### config.mk
export PLATFORM = asap7
export DESIGN_NAME = cache_fill_fsm_flat
export DESIGN_NICKNAME = d
export VERILOG_FILES = /design/src/rtl/cache_fill_fsm_if.sv /design/src/rtl/cache_fill_fsm.sv /design/src/flat_wrapper.sv
export SDC_FILE = /design/constraint.sdc
export NUM_CORES = 1
export LEC_CHECK = 0
export ABC_AREA = 1
export BUFFER_PORTS_ARGS = -buffer_cell BUFx2_ASAP7_75t_R
export CORE_AREA = 1 1 9.7 9.9
export CORNER = TC
export CTS_BUF_LIST = BUFx8_ASAP7_75t_R
export CTS_CLUSTER_DIAMETER = 25
export DETAILED_ROUTE_END_ITERATION = 10
export DIE_AREA = 0 0 10.7 10.9
export GPL_TIMING_DRIVEN = 0
export PLACE_DENSITY = 0.76
export REMOVE_ABC_BUFFERS = 1
export SLEW_MARGIN = 30
export SYNTH_ARGS = -nofsm -noshare
export SYNTH_HDL_FRONTEND = slang
export SYNTH_SLANG_ARGS = --single-unit
export TNS_END_PERCENT = 10
### constraint.sdc
# times in ps, capacitances in fF
create_clock -name clk -period 250 [get_ports clk]
set_input_delay 37.5 -clock clk [delete_from_list [all_inputs] [get_ports clk]]
set_output_delay 37.5 -clock clk [all_outputs]
set_load 1 [all_outputs]
### src/rtl/cache_fill_fsm_if.sv
// Miss/fill bundle between the cache controllers, main memory and the fill FSM.
// master is the fill FSM side; slave is the caches-plus-memory side.
interface cache_fill_fsm_if #(
    parameter int ADDR_W = 16
);
    logic              icache_miss;
    logic [ADDR_W-1:0] icache_miss_addr;
    logic              dcache_miss;
    logic [ADDR_W-1:0] dcache_miss_addr;
    logic              mem_data_valid;
    logic [15:0]       mem_data;
    logic              mem_enable;
    logic [ADDR_W-1:0] mem_addr;
    logic [ADDR_W-1:0] fill_address;
    logic [15:0]       fill_data;
    logic              fill_data_write;
    logic              fill_tag_write;
    logic              ifix;
    logic              dfix;
    logic              fsm_busy;

    modport master (
        input  icache_miss,
        input  icache_miss_addr,
        input  dcache_miss,
        input  dcache_miss_addr,
        input  mem_data_valid,
        input  mem_data,
        output mem_enable,
        output mem_addr,
        output fill_address,
        output fill_data,
        output fill_data_write,
        output fill_tag_write,
        output ifix,
        output dfix,
        output fsm_busy
    );

    modport slave (
        output icache_miss,
        output icache_miss_addr,
        output dcache_miss,
        output dcache_miss_addr,
        output mem_data_valid,
        output mem_data,
        input  mem_enable,
        input  mem_addr,
        input  fill_address,
        input  fill_data,
        input  fill_data_write,
        input  fill_tag_write,
        input  ifix,
        input  dfix,
        input  fsm_busy
    );
endinterface

### src/rtl/cache_fill_fsm.sv
// Cache miss fill engine: streams one block from memory into the I- or D-cache,
// D-cache first, one fill at a time, requests and responses overlapping.
module cache_fill_fsm #(
    parameter int BLOCK_WORDS = 8,
    parameter int ADDR_W      = 16
) (
    input logic             clk,
    input logic             rst_n,
    cache_fill_fsm_if.master bus
);
    localparam int OFF_W = $clog2(2 * BLOCK_WORDS);
    localparam int CNT_W = $clog2(BLOCK_WORDS) + 1;
    localparam logic [CNT_W-1:0] CNT_LAST = CNT_W'(BLOCK_WORDS - 1);
    localparam logic [CNT_W-1:0] CNT_FULL = CNT_W'(BLOCK_WORDS);

    typedef enum logic [1:0] {
        IDLE = 2'd0,
        FILL = 2'd1,
        DONE = 2'd2
    } state_e;

    state_e            state_q, state_d;
    logic [ADDR_W-1:0] base_q, base_d;
    logic [CNT_W-1:0]  req_cnt_q, req_cnt_d;
    logic [CNT_W-1:0]  rcv_cnt_q, rcv_cnt_d;
    logic              dtgt_q, dtgt_d;

    function automatic logic [ADDR_W-1:0] block_base(input logic [ADDR_W-1:0] a);
        return {a[ADDR_W-1:OFF_W], {OFF_W{1'b0}}};
    endfunction

    // Base is block aligned and idx < BLOCK_WORDS, so this never carries out of the block.
    function automatic logic [ADDR_W-1:0] word_addr(input logic [ADDR_W-1:0] base,
                                                    input logic [CNT_W-1:0]  idx);
        return base + ADDR_W'({idx, 1'b0});
    endfunction

    always_ff @(posedge clk or negedge rst_n) begin
        if (!rst_n) begin
            state_q   <= IDLE;
            base_q    <= '0;
            req_cnt_q <= '0;
            rcv_cnt_q <= '0;
            dtgt_q    <= 1'b0;
        end else begin
            state_q   <= state_d;
            base_q    <= base_d;
            req_cnt_q <= req_cnt_d;
            rcv_cnt_q <= rcv_cnt_d;
            dtgt_q    <= dtgt_d;
        end
    end

    always_comb begin
        state_d             = state_q;
        base_d              = base_q;
        req_cnt_d           = req_cnt_q;
        rcv_cnt_d           = rcv_cnt_q;
        dtgt_d              = dtgt_q;
        bus.mem_enable      = 1'b0;
        bus.mem_addr        = '0;
        bus.fill_address    = '0;
        bus.fill_data       = '0;
        bus.fill_data_write = 1'b0;
        bus.fill_tag_write  = 1'b0;
        bus.ifix            = 1'b0;
        bus.dfix            = 1'b0;

        case (state_q)
            IDLE: begin
                if (bus.dcache_miss) begin
                    base_d    = block_base(bus.dcache_miss_addr);
                    dtgt_d    = 1'b1;
                    req_cnt_d = '0;
                    rcv_cnt_d = '0;
                    state_d   = FILL;
                end else if (bus.icache_miss) begin
                    base_d    = block_base(bus.icache_miss_addr);
                    dtgt_d    = 1'b0;
                    req_cnt_d = '0;
                    rcv_cnt_d = '0;
                    state_d   = FILL;
                end
            end

            FILL: begin
                bus.dfix = dtgt_q;
                bus.ifix = !dtgt_q;
                if (req_cnt_q < CNT_FULL) begin
                    bus.mem_enable = 1'b1;
                    bus.mem_addr   = word_addr(base_q, req_cnt_q);
                    req_cnt_d      = req_cnt_q + 1'b1;
                end
                // Responses come back in request order, so rcv_cnt alone names the word.
                if (bus.mem_data_valid && (rcv_cnt_q < CNT_FULL)) begin
                    bus.fill_data_write = 1'b1;
                    bus.fill_data       = bus.mem_data;
                    bus.fill_address    = word_addr(base_q, rcv_cnt_q);
                    rcv_cnt_d           = rcv_cnt_q + 1'b1;
                    if (rcv_cnt_q == CNT_LAST) begin
                        bus.fill_tag_write = 1'b1;
                        state_d            = DONE;
                    end
                end
            end

            DONE: begin
                state_d = IDLE;
            end

            default: begin
                state_d = IDLE;
            end
        endcase
    end

    assign bus.fsm_busy = (state_q != IDLE);
endmodule

### src/flat_wrapper.sv
// flat-port wrapper written by rule: the top's interface ports become plain ports
module cache_fill_fsm_flat 
#(
    parameter int BLOCK_WORDS = 8,
    parameter int ADDR_W      = 16
)
  (clk, rst_n, bus_icache_miss, bus_icache_miss_addr, bus_dcache_miss, bus_dcache_miss_addr, bus_mem_data_valid, bus_mem_data, bus_mem_enable, bus_mem_addr, bus_fill_address, bus_fill_data, bus_fill_data_write, bus_fill_tag_write, bus_ifix, bus_dfix, bus_fsm_busy);
  cache_fill_fsm_if #(.ADDR_W(ADDR_W)) bus_i ();
  input logic clk;
  input logic rst_n;
  input wire logic [$bits(bus_i.icache_miss)-1:0] bus_icache_miss;
  input wire logic [$bits(bus_i.icache_miss_addr)-1:0] bus_icache_miss_addr;
  input wire logic [$bits(bus_i.dcache_miss)-1:0] bus_dcache_miss;
  input wire logic [$bits(bus_i.dcache_miss_addr)-1:0] bus_dcache_miss_addr;
  input wire logic [$bits(bus_i.mem_data_valid)-1:0] bus_mem_data_valid;
  input wire logic [$bits(bus_i.mem_data)-1:0] bus_mem_data;
  output wire logic [$bits(bus_i.mem_enable)-1:0] bus_mem_enable;
  output wire logic [$bits(bus_i.mem_addr)-1:0] bus_mem_addr;
  output wire logic [$bits(bus_i.fill_address)-1:0] bus_fill_address;
  output wire logic [$bits(bus_i.fill_data)-1:0] bus_fill_data;
  output wire logic [$bits(bus_i.fill_data_write)-1:0] bus_fill_data_write;
  output wire logic [$bits(bus_i.fill_tag_write)-1:0] bus_fill_tag_write;
  output wire logic [$bits(bus_i.ifix)-1:0] bus_ifix;
  output wire logic [$bits(bus_i.dfix)-1:0] bus_dfix;
  output wire logic [$bits(bus_i.fsm_busy)-1:0] bus_fsm_busy;
  assign bus_i.icache_miss = bus_icache_miss;
  assign bus_i.icache_miss_addr = bus_icache_miss_addr;
  assign bus_i.dcache_miss = bus_dcache_miss;
  assign bus_i.dcache_miss_addr = bus_dcache_miss_addr;
  assign bus_i.mem_data_valid = bus_mem_data_valid;
  assign bus_i.mem_data = bus_mem_data;
  assign bus_mem_enable = bus_i.mem_enable;
  assign bus_mem_addr = bus_i.mem_addr;
  assign bus_fill_address = bus_i.fill_address;
  assign bus_fill_data = bus_i.fill_data;
  assign bus_fill_data_write = bus_i.fill_data_write;
  assign bus_fill_tag_write = bus_i.fill_tag_write;
  assign bus_ifix = bus_i.ifix;
  assign bus_dfix = bus_i.dfix;
  assign bus_fsm_busy = bus_i.fsm_busy;
  cache_fill_fsm #(.BLOCK_WORDS(BLOCK_WORDS), .ADDR_W(ADDR_W)) u_core (.clk(clk), .rst_n(rst_n), .bus(bus_i));
endmodule
==> results.md, run 1 <==
* Main combinational cell family by area after synthesis: simple AND/OR/NAND/NOR gates
* Area delta synth->final at 46.61%
* Pins over their slew limit at 0
* Vias in the first global route at 2241
* Num ports at 107
* Placement Rows at 32
* DRT iter0 DRCs at 45
* I/O Buffers at 96
* Reg2Reg Setup Slack at -12 ps
* Static Leak at 0.03039 uW
* Final setup fails at 55
* XOR/XNOR Fraction of Synth Area at 0%
* Final Worst Setup Slack at -34.57 ps
* Buffers and inverters on the worst path at 4
* CP Launch Type: flop
* Global-route wire length before repair at 1022 um
* Crit-path slowest cell: DFFASRHQNx1
* Synthesis Warnings at 1
* Routed vias/inst at 5.510
* HPWL after detailed placement at 495.8 um
* Post-place setup slack at -59.92 ps
* Post-synthesis compound-gate area fraction at 17.09%
* CTS Hold Bufs at 0
* Antenna cell count at 0
* Grt total ovfl at 0
* FF-to-FF path depth at 7
* CP max stage delay at 71 ps
* RR Endpoint: u_core.req_cnt_q[1]$_DFFE_PN0P_
* H-tree levels at 1
* Die Area at 116.6 sq um
* Status: finished, violations left
* Fin crit share at 113.8%
* Crit path max-delay family: buffers and inverters
* Final Hold Vio Count at 0
* Area of the mapped netlist at 26.62 sq um
* Worst setup EP type: output pin
* GRT Total Usage at 6.732%
* Post-DR wirelength/cell at 1.543 um
* Core area at 74.65 sq um
* Inst Count DP at 393
* HP Class: in2async
* Share of post-route cells with drive strength above 1 at 47.19%
* Routability Congestion at 0.5403
* Failing checks: negative setup slack
* Clock transition at the registers of the reported paths at 17 ps
* Initial Util at 35.66%
* Clk sink count at 23
* Crit Path Category: reg2out
* Vias at 2314
* Peak VDD IR at 6041 uV
* Number of distinct library cells after synthesis at 24
* Flops & latches, synth at 23
* Crit-path cells: BUFx3 > NAND2x2 > INVx4 > NAND2x2 > BUFx6f > AOI21x1 > BUFx3
* CTS tree: done
* Unrepaired setup endpoints after global routing: true
* Final Non-Filler Cells at 420
* Commonest non-fill, non-tap cell in the layout: BUFx2
* Worst skew pair latency at 46 ps
* WP data arrival at 247 ps
* Sequential share of the synthesized area at 32.75%
* Number of detailed-route iterations in the first pass at 3
* Die width at 10.70 um
* Worst-path maximum fanout at 7
* Setup crit end: bus_fill_address[15]
* Fin Clk Skew at 2.367 ps
* Final min period at 284.6 ps
* Commonest non-fill, non-tap cells in the layout: BUFx2 (70), NOR2x1 (54), BUFx3 (42)
* Crit path from: u_core.rcv_cnt_q[3]$_DFFE_PN0P_
* MaxCap Viol Count at 0
* PD cells at 25210 mW/mm^2
* Cts bufs inserted at 3
* Post-synthesis cell count at 223
* Antenna Nets Post-Route at 0
* Root buf cell: BUFx8
* FF-to-FF Start: u_core.state_q[1]$_DFFE_PN0P_
* Routed wire length at 648 um
* Post-synthesis simple-gate area fraction at 41.73%
* Largest net degree at the start of global routing at 28
* Syn Area/Cell at 0.1194 sq um
* Die Height at 10.90 um
* Worst Path Required at 213 ps
* Post-synthesis adder-cell area fraction at 0%
* Maximum clock path buffer count at 2
* Residual DRC at 0
* Slew headroom at 58.38%
* Max Freq at 3514 MHz
* WP depth at 7
* Tightest Pin Transition at 133.2 ps
* Nets at 410
[worst min path at each step]
stage	from	end	slack, ps
after global routing	rst_n	u_core.rcv_cnt_q[2]$_DFFE_PN0P_	5
after detailed placement	rst_n	u_core.rcv_cnt_q[2]$_DFFE_PN0P_	57
after floorplan	rst_n	u_core.base_q[10]$_DFFE_PN0P_	16
after CTS	rst_n	u_core.rcv_cnt_q[2]$_DFFE_PN0P_	6
after global placement	rst_n	u_core.rcv_cnt_q[1]$_DFFE_PN0P_	57
final	rst_n	u_core.rcv_cnt_q[1]$_DFFE_PN0P_	4
[power breakdown]
group          internal (uW)  total [uW]  switching (uW)  leakage, uW
Sequential               174         236            61.9      0.00387
Clock                   42.0        77.5            35.5     0.000767
Combinational            330         670             340       0.0258
[cells in the mapped netlist, drive strengths merged]
cell type,n,area share (%)
NAND3,2,1.2
NAND2,27,10
NOR2,59,20
AO21,25,8.6
INV,20,3.6
TIELO,1,0.16
AND2,14,4.6
OA21,7,2.7
AOI21,8,3.5
OR3,1,0.33
BUF,13,4.5
OAI22,1,0.55
AND3,17,5.6
TIEHI,1,0.16
DFFASRHQN,23,33
OAI21,4,1.8
[layer usage]
metal / routed length (um) / vias to the layer above / track usage (%)
M1: - / 941 / -
M2: 226 / 1183 / 14.09
M3: 292 / 159 / 12.78
M4: 103 / 31 / 4.288
M5: 25 / 0 / 1.946
M6: 0 / 0 / 0
M7: 0 / - / 0
[flip-flops by register name, summed over array words and instances, names as in the netlist]
signal,cells
u_core.dtgt_q,1
u_core.rcv_cnt_q,4
u_core.base_q,12
u_core.state_q,2
u_core.req_cnt_q,4
[cell type report]
class | count | area (sq um)
Tap cell | 64 | 1.866
Fill cell | 431 | 35.62
Clock buffer | 3 | 0.5249
Timing Repair Buffer | 118 | 9.652
Clock inverter | 1 | 0.05832
Tie cell | 25 | 1.094
Inverter | 20 | 1.021
Sequential cell | 23 | 8.719
Multi-Input combinational cell | 166 | 16.10
[metrics by stage]
stage                     utilization [%]  total power (uW)  hold WS [ps]  TNS, ps  instance area (sq um)
final                               52.29             983.9         3.686    -1338                  39.03
after CTS                           51.84             977.8         5.639    -1255                  38.70
after global placement              47.29             786.1         56.58    -1564                  35.30
after global routing                52.29              1026         5.192    -1792                  39.03
after floorplan                         -             628.9         16.34   -320.3                  26.43
after detailed placement            47.29             792.7         56.56    -1668                  35.30
[cells by family after synthesis]
family,Yosys count
AOI/OAI and AO/OA,45
buffers and inverters,33
DFF,23
other,2
and+or+nand+nor,120
[timing repair]
item                       in CTS  in global routing
setup buffers                  20                  2
cloned                          1                  0
pin swaps                       7                  3
gates resized for setup        35                  5
setup endpoints to repair      59                 59
Power figures use the tool's default switching activity.
==> run 2: changes to the inputs <==
--- a/config.mk
+++ b/config.mk
@@ -7,14 +7,16 @@
 export LEC_CHECK = 0
 export ABC_AREA = 1
 export BUFFER_PORTS_ARGS = -buffer_cell BUFx2_ASAP7_75t_R
-export CORE_AREA = 1 1 9.7 9.9
+export CELL_PAD_IN_SITES_DETAIL_PLACEMENT = 1
+export CELL_PAD_IN_SITES_GLOBAL_PLACEMENT = 2
+export CORE_AREA = 1 1 10.9 11.1
 export CORNER = TC
 export CTS_BUF_LIST = BUFx8_ASAP7_75t_R
 export CTS_CLUSTER_DIAMETER = 25
 export DETAILED_ROUTE_END_ITERATION = 10
-export DIE_AREA = 0 0 10.7 10.9
+export DIE_AREA = 0 0 11.9 12.1
 export GPL_TIMING_DRIVEN = 0
-export PLACE_DENSITY = 0.76
+export PLACE_DENSITY = 0.94
 export REMOVE_ABC_BUFFERS = 1
 export SLEW_MARGIN = 30
 export SYNTH_ARGS = -nofsm -noshare
==> run 2 against run 1 <==
The run still ends with negative setup slack unresolved. Sequential power about the same. Final area is 5.3% higher. Non-clock buffer count grew 14. Clock skew down 0.64 ps. Utilization fell by 10 points. Flip-flop and latch count unchanged. Final cell count up 6.0%. Sequential share of layout area is 1.1 points lower. Routed wire length is 21% higher. Global-route usage fell by 0.28 points. Total power increased by 6.3%. Via count increased by 4.6%.
==> results.md, run 2 (synthesis gave the netlist of run 1 again) <==
* I/O Buffers at 96
* Antenna Nets Post-Route at 0
* Sw frac at 43.69%
* RR Endpoint: u_core.base_q[10]$_DFFE_PN0P_
* Max Freq at 3617 MHz
* Vias in the first global route at 2474
* Final Worst Setup Slack at -26.47 ps
* Grt total ovfl at 0
* Largest net degree at the start of global routing at 28
* CTS tree: done
* Commonest non-fill, non-tap cell in the layout: BUFx3
* Area delta synth->final at 54.44%
* Clock network power share at 7.4%
* M4 wire len at 100 um
* Post-place setup slack at -62.13 ps
* CTS Hold Bufs at 0
* Failing checks: negative setup slack
* Routed vias/inst at 5.438
* Sequential Power Share at 22.5%
* Root buf cell: BUFx8
* FF-to-FF Start: u_core.state_q[0]$_DFFE_PN0P_
* Global-route wire length before repair at 1187 um
* Die Height at 12.10 um
* Fin Clk Skew at 1.724 ps
* Share of post-route cells with drive strength above 1 at 49.06%
* Worst-path maximum fanout at 6
* Vias at 2420
* Min Hold Slack at 5.719 ps
* Final min period at 276.5 ps
* Maximum clock path buffer count at 2
* Clk sink count at 23
* Final setup fails at 59
* H-tree levels at 1
* Worst skew pair latency at 46 ps
* Initial Util at 27.12%
* Status: finished, violations left
* MaxCap Viol Count at 0
* Reg2Reg Setup Slack at -4 ps
* Cts bufs inserted at 3
* Final instance area at 41.12 sq um
* Commonest non-fill, non-tap cells in the layout: BUFx3 (62), BUFx2 (59), NOR2x1 (52)
* Fin crit share at 110.6%
* HP Class: in2async
* Sw power at 457.0 uW
* WP data arrival at 239 ps
* Largest register FFs at 12
* CP Launch Type: flop
* Biggest register: u_core.base_q
* Placed Area at 35.59 sq um
* Tightest Pin Transition at 106.6 ps
* Clock transition at the registers of the reported paths at 17 ps
* Routability Congestion at 0.5276
* HPWL after detailed placement at 552.4 um
* PD cells at 25440 mW/mm^2
* Core area at 98.18 sq um
* Cell internal pwr at 588.9 uW
* Post-DR wirelength/cell at 1.760 um
* Final Hold Vio Count at 0
* Static Leak at 0.03390 uW
* GRT Total Usage at 6.452%
* Num ports at 107
* DRT M2 WL at 301 um
* Placement Rows at 37
* Unrepaired setup endpoints after global routing: true
* Crit Path Category: reg2out
* Peak VDD IR at 5228 uV
* Total chip power at 1046 uW
* Setup TNS at -950.0 ps
* Slew headroom at 66.68%
* Worst Path Required at 213 ps
* Fill cell count at 690
* FF-to-FF path depth at 7
* Number of detailed-route iterations in the first pass at 3
* Largest registers: u_core.base_q x12, u_core.rcv_cnt_q x4, u_core.req_cnt_q x4
* Die width at 11.90 um
* DRT iter0 DRCs at 17
* Routed wire length at 783 um
* Worst setup EP type: output pin
* Nets at 425
* Die Area at 144.0 sq um
* Pins over their slew limit at 0
* Wire length on M3 at 355 um
* Comb pwr share at 70.0%
* Antenna cell count at 0
* Residual DRC at 0
## run 2: worst max-delay path, cell delays in order, from the launching register on
cell and delay [ps]:
DFFASRHQNx1 76, BUFx6f 29, INVx4 8, NAND2x2 14, NOR2x2 21, OA21x2 26
BUFx3 17
## run 2: final cells by class
| cell class | count | area, sq um | area share [%] |
|---|---|---|---|
| clock inverters | 1 | 0.04374 | 0.1064 |
| repair buffers | 132 | 11.30 | 27.48 |
| well taps | 74 | 2.158 | 5.248 |
| flip-flops and latches | 23 | 8.719 | 21.21 |
| multi-input cells | 167 | 16.24 | 39.50 |
| inverters | 20 | 1.035 | 2.518 |
| clock buffers | 3 | 0.5249 | 1.277 |
| tie cells | 25 | 1.094 | 2.660 |
## run 2: per-stage QoR
stage | utilization, % | cells
6_report | 41.88 | 445
5_1_grt | 41.88 | 445
4_1_cts | 41.03 | 438
3_5_place_dp | 36.25 | 403
3_3_place_gp | 36.25 | 403
2_1_floorplan | - | 233
## run 2: what timing repair did
| action | in CTS | in global routing |
|---|---|---|
| hold endpoints to repair | 0 | 0 |
| setup endpoints to repair | 60 | 69 |
| pin swaps | 17 | 7 |
| setup buffers | 28 | 6 |
| resized for setup | 52 | 7 |
| gates cloned | 3 | 1 |
## run 2: worst max path at each step
stage	startpoint	to	cells after the start
global placement	u_core.state_q[1]$_DFFE_PN0P_	bus_mem_addr[10]	5
finish	u_core.state_q[0]$_DFFE_PN0P_	bus_fill_address[8]	6
floorplan	u_core.state_q[1]$_DFFE_PN0P_	u_core.req_cnt_q[1]$_DFFE_PN0P_	6
CTS	u_core.state_q[0]$_DFFE_PN0P_	bus_fill_address[10]	6
detailed placement	u_core.state_q[1]$_DFFE_PN0P_	bus_mem_addr[10]	5
global route	u_core.state_q[1]$_DFFE_PN0P_	bus_mem_addr[10]	6
## run 2: per-layer routing
layer / global-route usage [%] / share of wire, % / vias to the layer above
M1: - / - / 972
M7: 0 / 0 / -
M2: 13.86 / 38 / 1275
M3: 12.65 / 45 / 143
M4: 3.473 / 13 / 30
M5: 1.677 / 3.3 / 0
M6: 0 / 0 / 0
## run 2: power groups by stage
stage          Clock, uW  Sequential [uW]  Combinational [uW]
6_report            77.7              236                 733
5_1_grt             81.9              241                 774
4_1_cts             78.1              238                 708
3_5_place_dp           0              260                 538
3_3_place_gp           0              258                 532
2_1_floorplan          0              251                 378
==> run 3: changes to the inputs <==
--- a/config.mk
+++ b/config.mk
@@ -16,7 +16,7 @@
 export DETAILED_ROUTE_END_ITERATION = 10
 export DIE_AREA = 0 0 11.9 12.1
 export GPL_TIMING_DRIVEN = 0
-export PLACE_DENSITY = 0.94
+export PLACE_DENSITY = 0.92
 export REMOVE_ABC_BUFFERS = 1
 export SLEW_MARGIN = 30
 export SYNTH_ARGS = -nofsm -noshare
==> run 3 against run 2 <==
The run still ends with negative setup slack unresolved. Clock-buffer cell count stayed put. Highest routed layer unchanged. Critical endpoint unchanged. Die area did not move. Utilization fell by 0.50 points. Largest cell class unchanged. Register-to-register slack lost 18 ps. Final area fell by 1.2%. Fmax fell by 3.2%. Sequential share of layout area grew 0.26 points.
==> results.md, run 3 (synthesis gave the netlist of run 1 again) <==
* Vias in the first global route at 2487
* Final instance area at 40.62 sq um
* MaxCap Viol Count at 0
* Peak VDD IR at 6747 uV
* Core area at 98.18 sq um
* Die Height at 12.10 um
* PD cells at 25020 mW/mm^2
* Post-DR wirelength/cell at 1.698 um
* Max Freq at 3503 MHz
* Wire length on M3 at 334 um
* Post-place setup slack at -62.63 ps
* CP Launch Type: flop
* Largest register FFs at 12
* DRT M2 WL at 274 um
* Vias at 2408
* Placed Area at 35.59 sq um
* Grt total ovfl at 0
* Final setup fails at 59
* Commonest non-fill, non-tap cell in the layout: BUFx2
* Fin Clk Skew at 2.345 ps
* HP Class: in2async
* Global-route wire length before repair at 1179 um
* Worst setup EP type: output pin
* Cts bufs inserted at 3
* Inst Count DP at 403
* Residual DRC at 0
* Fin crit share at 114.2%
* Worst Path Required at 213 ps
* Antenna Nets Post-Route at 0
* Die width at 11.90 um
* Final Worst Setup Slack at -35.48 ps
* Worst-path maximum fanout at 3
* Largest registers: u_core.base_q x12, u_core.rcv_cnt_q x4, u_core.req_cnt_q x4
* Root buf cell: BUFx8
* Commonest non-fill, non-tap cells in the layout: BUFx2 (63), BUFx3 (58), NOR2x1 (52)
* Final min period at 285.5 ps
* Final Hold Vio Count at 0
* DRT iter0 DRCs at 26
* Die Area at 144.0 sq um
* Share of post-route cells with drive strength above 1 at 48.77%
* I/O Buffers at 96
* M4 wire len at 110 um
* Routed wire length at 749 um
* Antenna cell count at 0
* Placement Rows at 37
* Slew headroom at 56.37%
* Initial Util at 27.12%
* Status: finished, violations left
* Routed vias/inst at 5.460
* Failing checks: negative setup slack
* Pins over their slew limit at 0
* Fill cell count at 698
* CTS Hold Bufs at 0
* Area delta synth->final at 52.57%
* Static Leak at 0.03308 uW
* Final Non-Filler Cells at 441
* Tightest Pin Transition at 139.6 ps
* Worst skew pair latency at 46 ps
* Largest net degree at the start of global routing at 28
* H-tree levels at 1
* Num ports at 107
* Maximum clock path buffer count at 2
* Routability Congestion at 0.5350
* Crit Path Category: reg2out
* Nets at 421
* Clk sink count at 23
* HPWL after detailed placement at 555.4 um
* Number of detailed-route iterations in the first pass at 2
* WP data arrival at 248 ps
* Unrepaired setup endpoints after global routing: true
* Total chip power at 1016 uW
* GRT Total Usage at 6.339%
* Biggest register: u_core.base_q
* Clock transition at the registers of the reported paths at 18 ps
* CTS tree: done
[run 3: cell types whose count changed in the layout (fill, tap and decap cells not counted), moves of 2 or more]
cell	delta
BUFx2	+4
BUFx3	-4
BUFx6f	-3
INVx2	+2
INVx4	-2
[run 3: area by class of cell]
class | count | area (sq um) | area share, %
flip-flops and latches | 23 | 8.719 | 21.46
multi-input cells | 166 | 16.10 | 39.63
repair buffers | 129 | 10.95 | 26.96
clock inverters | 1 | 0.05832 | 0.1436
clock buffers | 3 | 0.5249 | 1.292
well taps | 74 | 2.158 | 5.312
tie cells | 25 | 1.094 | 2.692
inverters | 20 | 1.021 | 2.513
[run 3: routing by layer]
metal,part of all wire (%),vias up,GRT usage (%)
M1,-,963,-
M2,37,1260,13.55
M7,0,-,0
M6,0,0,0
M4,15,31,3.558
M3,45,154,12.13
M5,4.0,0,1.990
[run 3: path summary, 6_finish.rpt]
path                                                  from                               to  slack (ps)  cells past startpoint
hold reg to reg            u_core.req_cnt_q[2]$_DFFE_PN0P_  u_core.req_cnt_q[2]$_DFFE_PN0P_          63                      1
hold / removal                                       rst_n  u_core.req_cnt_q[2]$_DFFE_PN0P_           5                      1
min in group clk                   bus_icache_miss_addr[5]     u_core.base_q[5]$_DFFE_PN0P_          29                      3
setup / recovery           u_core.rcv_cnt_q[3]$_DFFE_PN0P_              bus_fill_address[8]         -35                      6
setup reg to reg             u_core.state_q[0]$_DFFE_PN0P_  u_core.req_cnt_q[1]$_DFFE_PN0P_         -22                      8
max in group asynchronous                            rst_n     u_core.base_q[8]$_DFFE_PN0P_         221                      1
[run 3: repair_timing]
| item | CTS | global route |
|---|---|---|
| pin swaps | 11 | 16 |
| cloned | 2 | 0 |
| endpoints found under the hold margin | 0 | 0 |
| setup endpoints to repair | 59 | 71 |
| setup buffers | 23 | 9 |
| resized for setup | 36 | 14 |
[run 3: per-stage QoR]
| stage | TNS, ps | hold slack (ps) | util, % |
|---|---|---|---|
| finish | -1060 | 5.023 | 41.37 |
| global route | -1651 | 8.799 | 41.37 |
| CTS | -1070 | 7.456 | 40.27 |
| detailed placement | -1760 | 58.12 | 36.25 |
| global placement | -1639 | 57.33 | 36.25 |
| floorplan | -320.3 | 16.34 | - |
[run 3: power by group]
group | leakage (uW) | switching (uW) | internal (uW)
clock network | 0.000767 | 35.8 | 42.0
registers | 0.00387 | 58.9 | 174
logic | 0.0284 | 353 | 353
[run 3: worst max-delay path: stages, from the launching register on]
cell and delay, ps:
DFFASRHQNx1 75, NOR2x1 29, NAND2x2 24, BUFx6f 22
NOR2x1 8, OA21x2 24, BUFx3 18
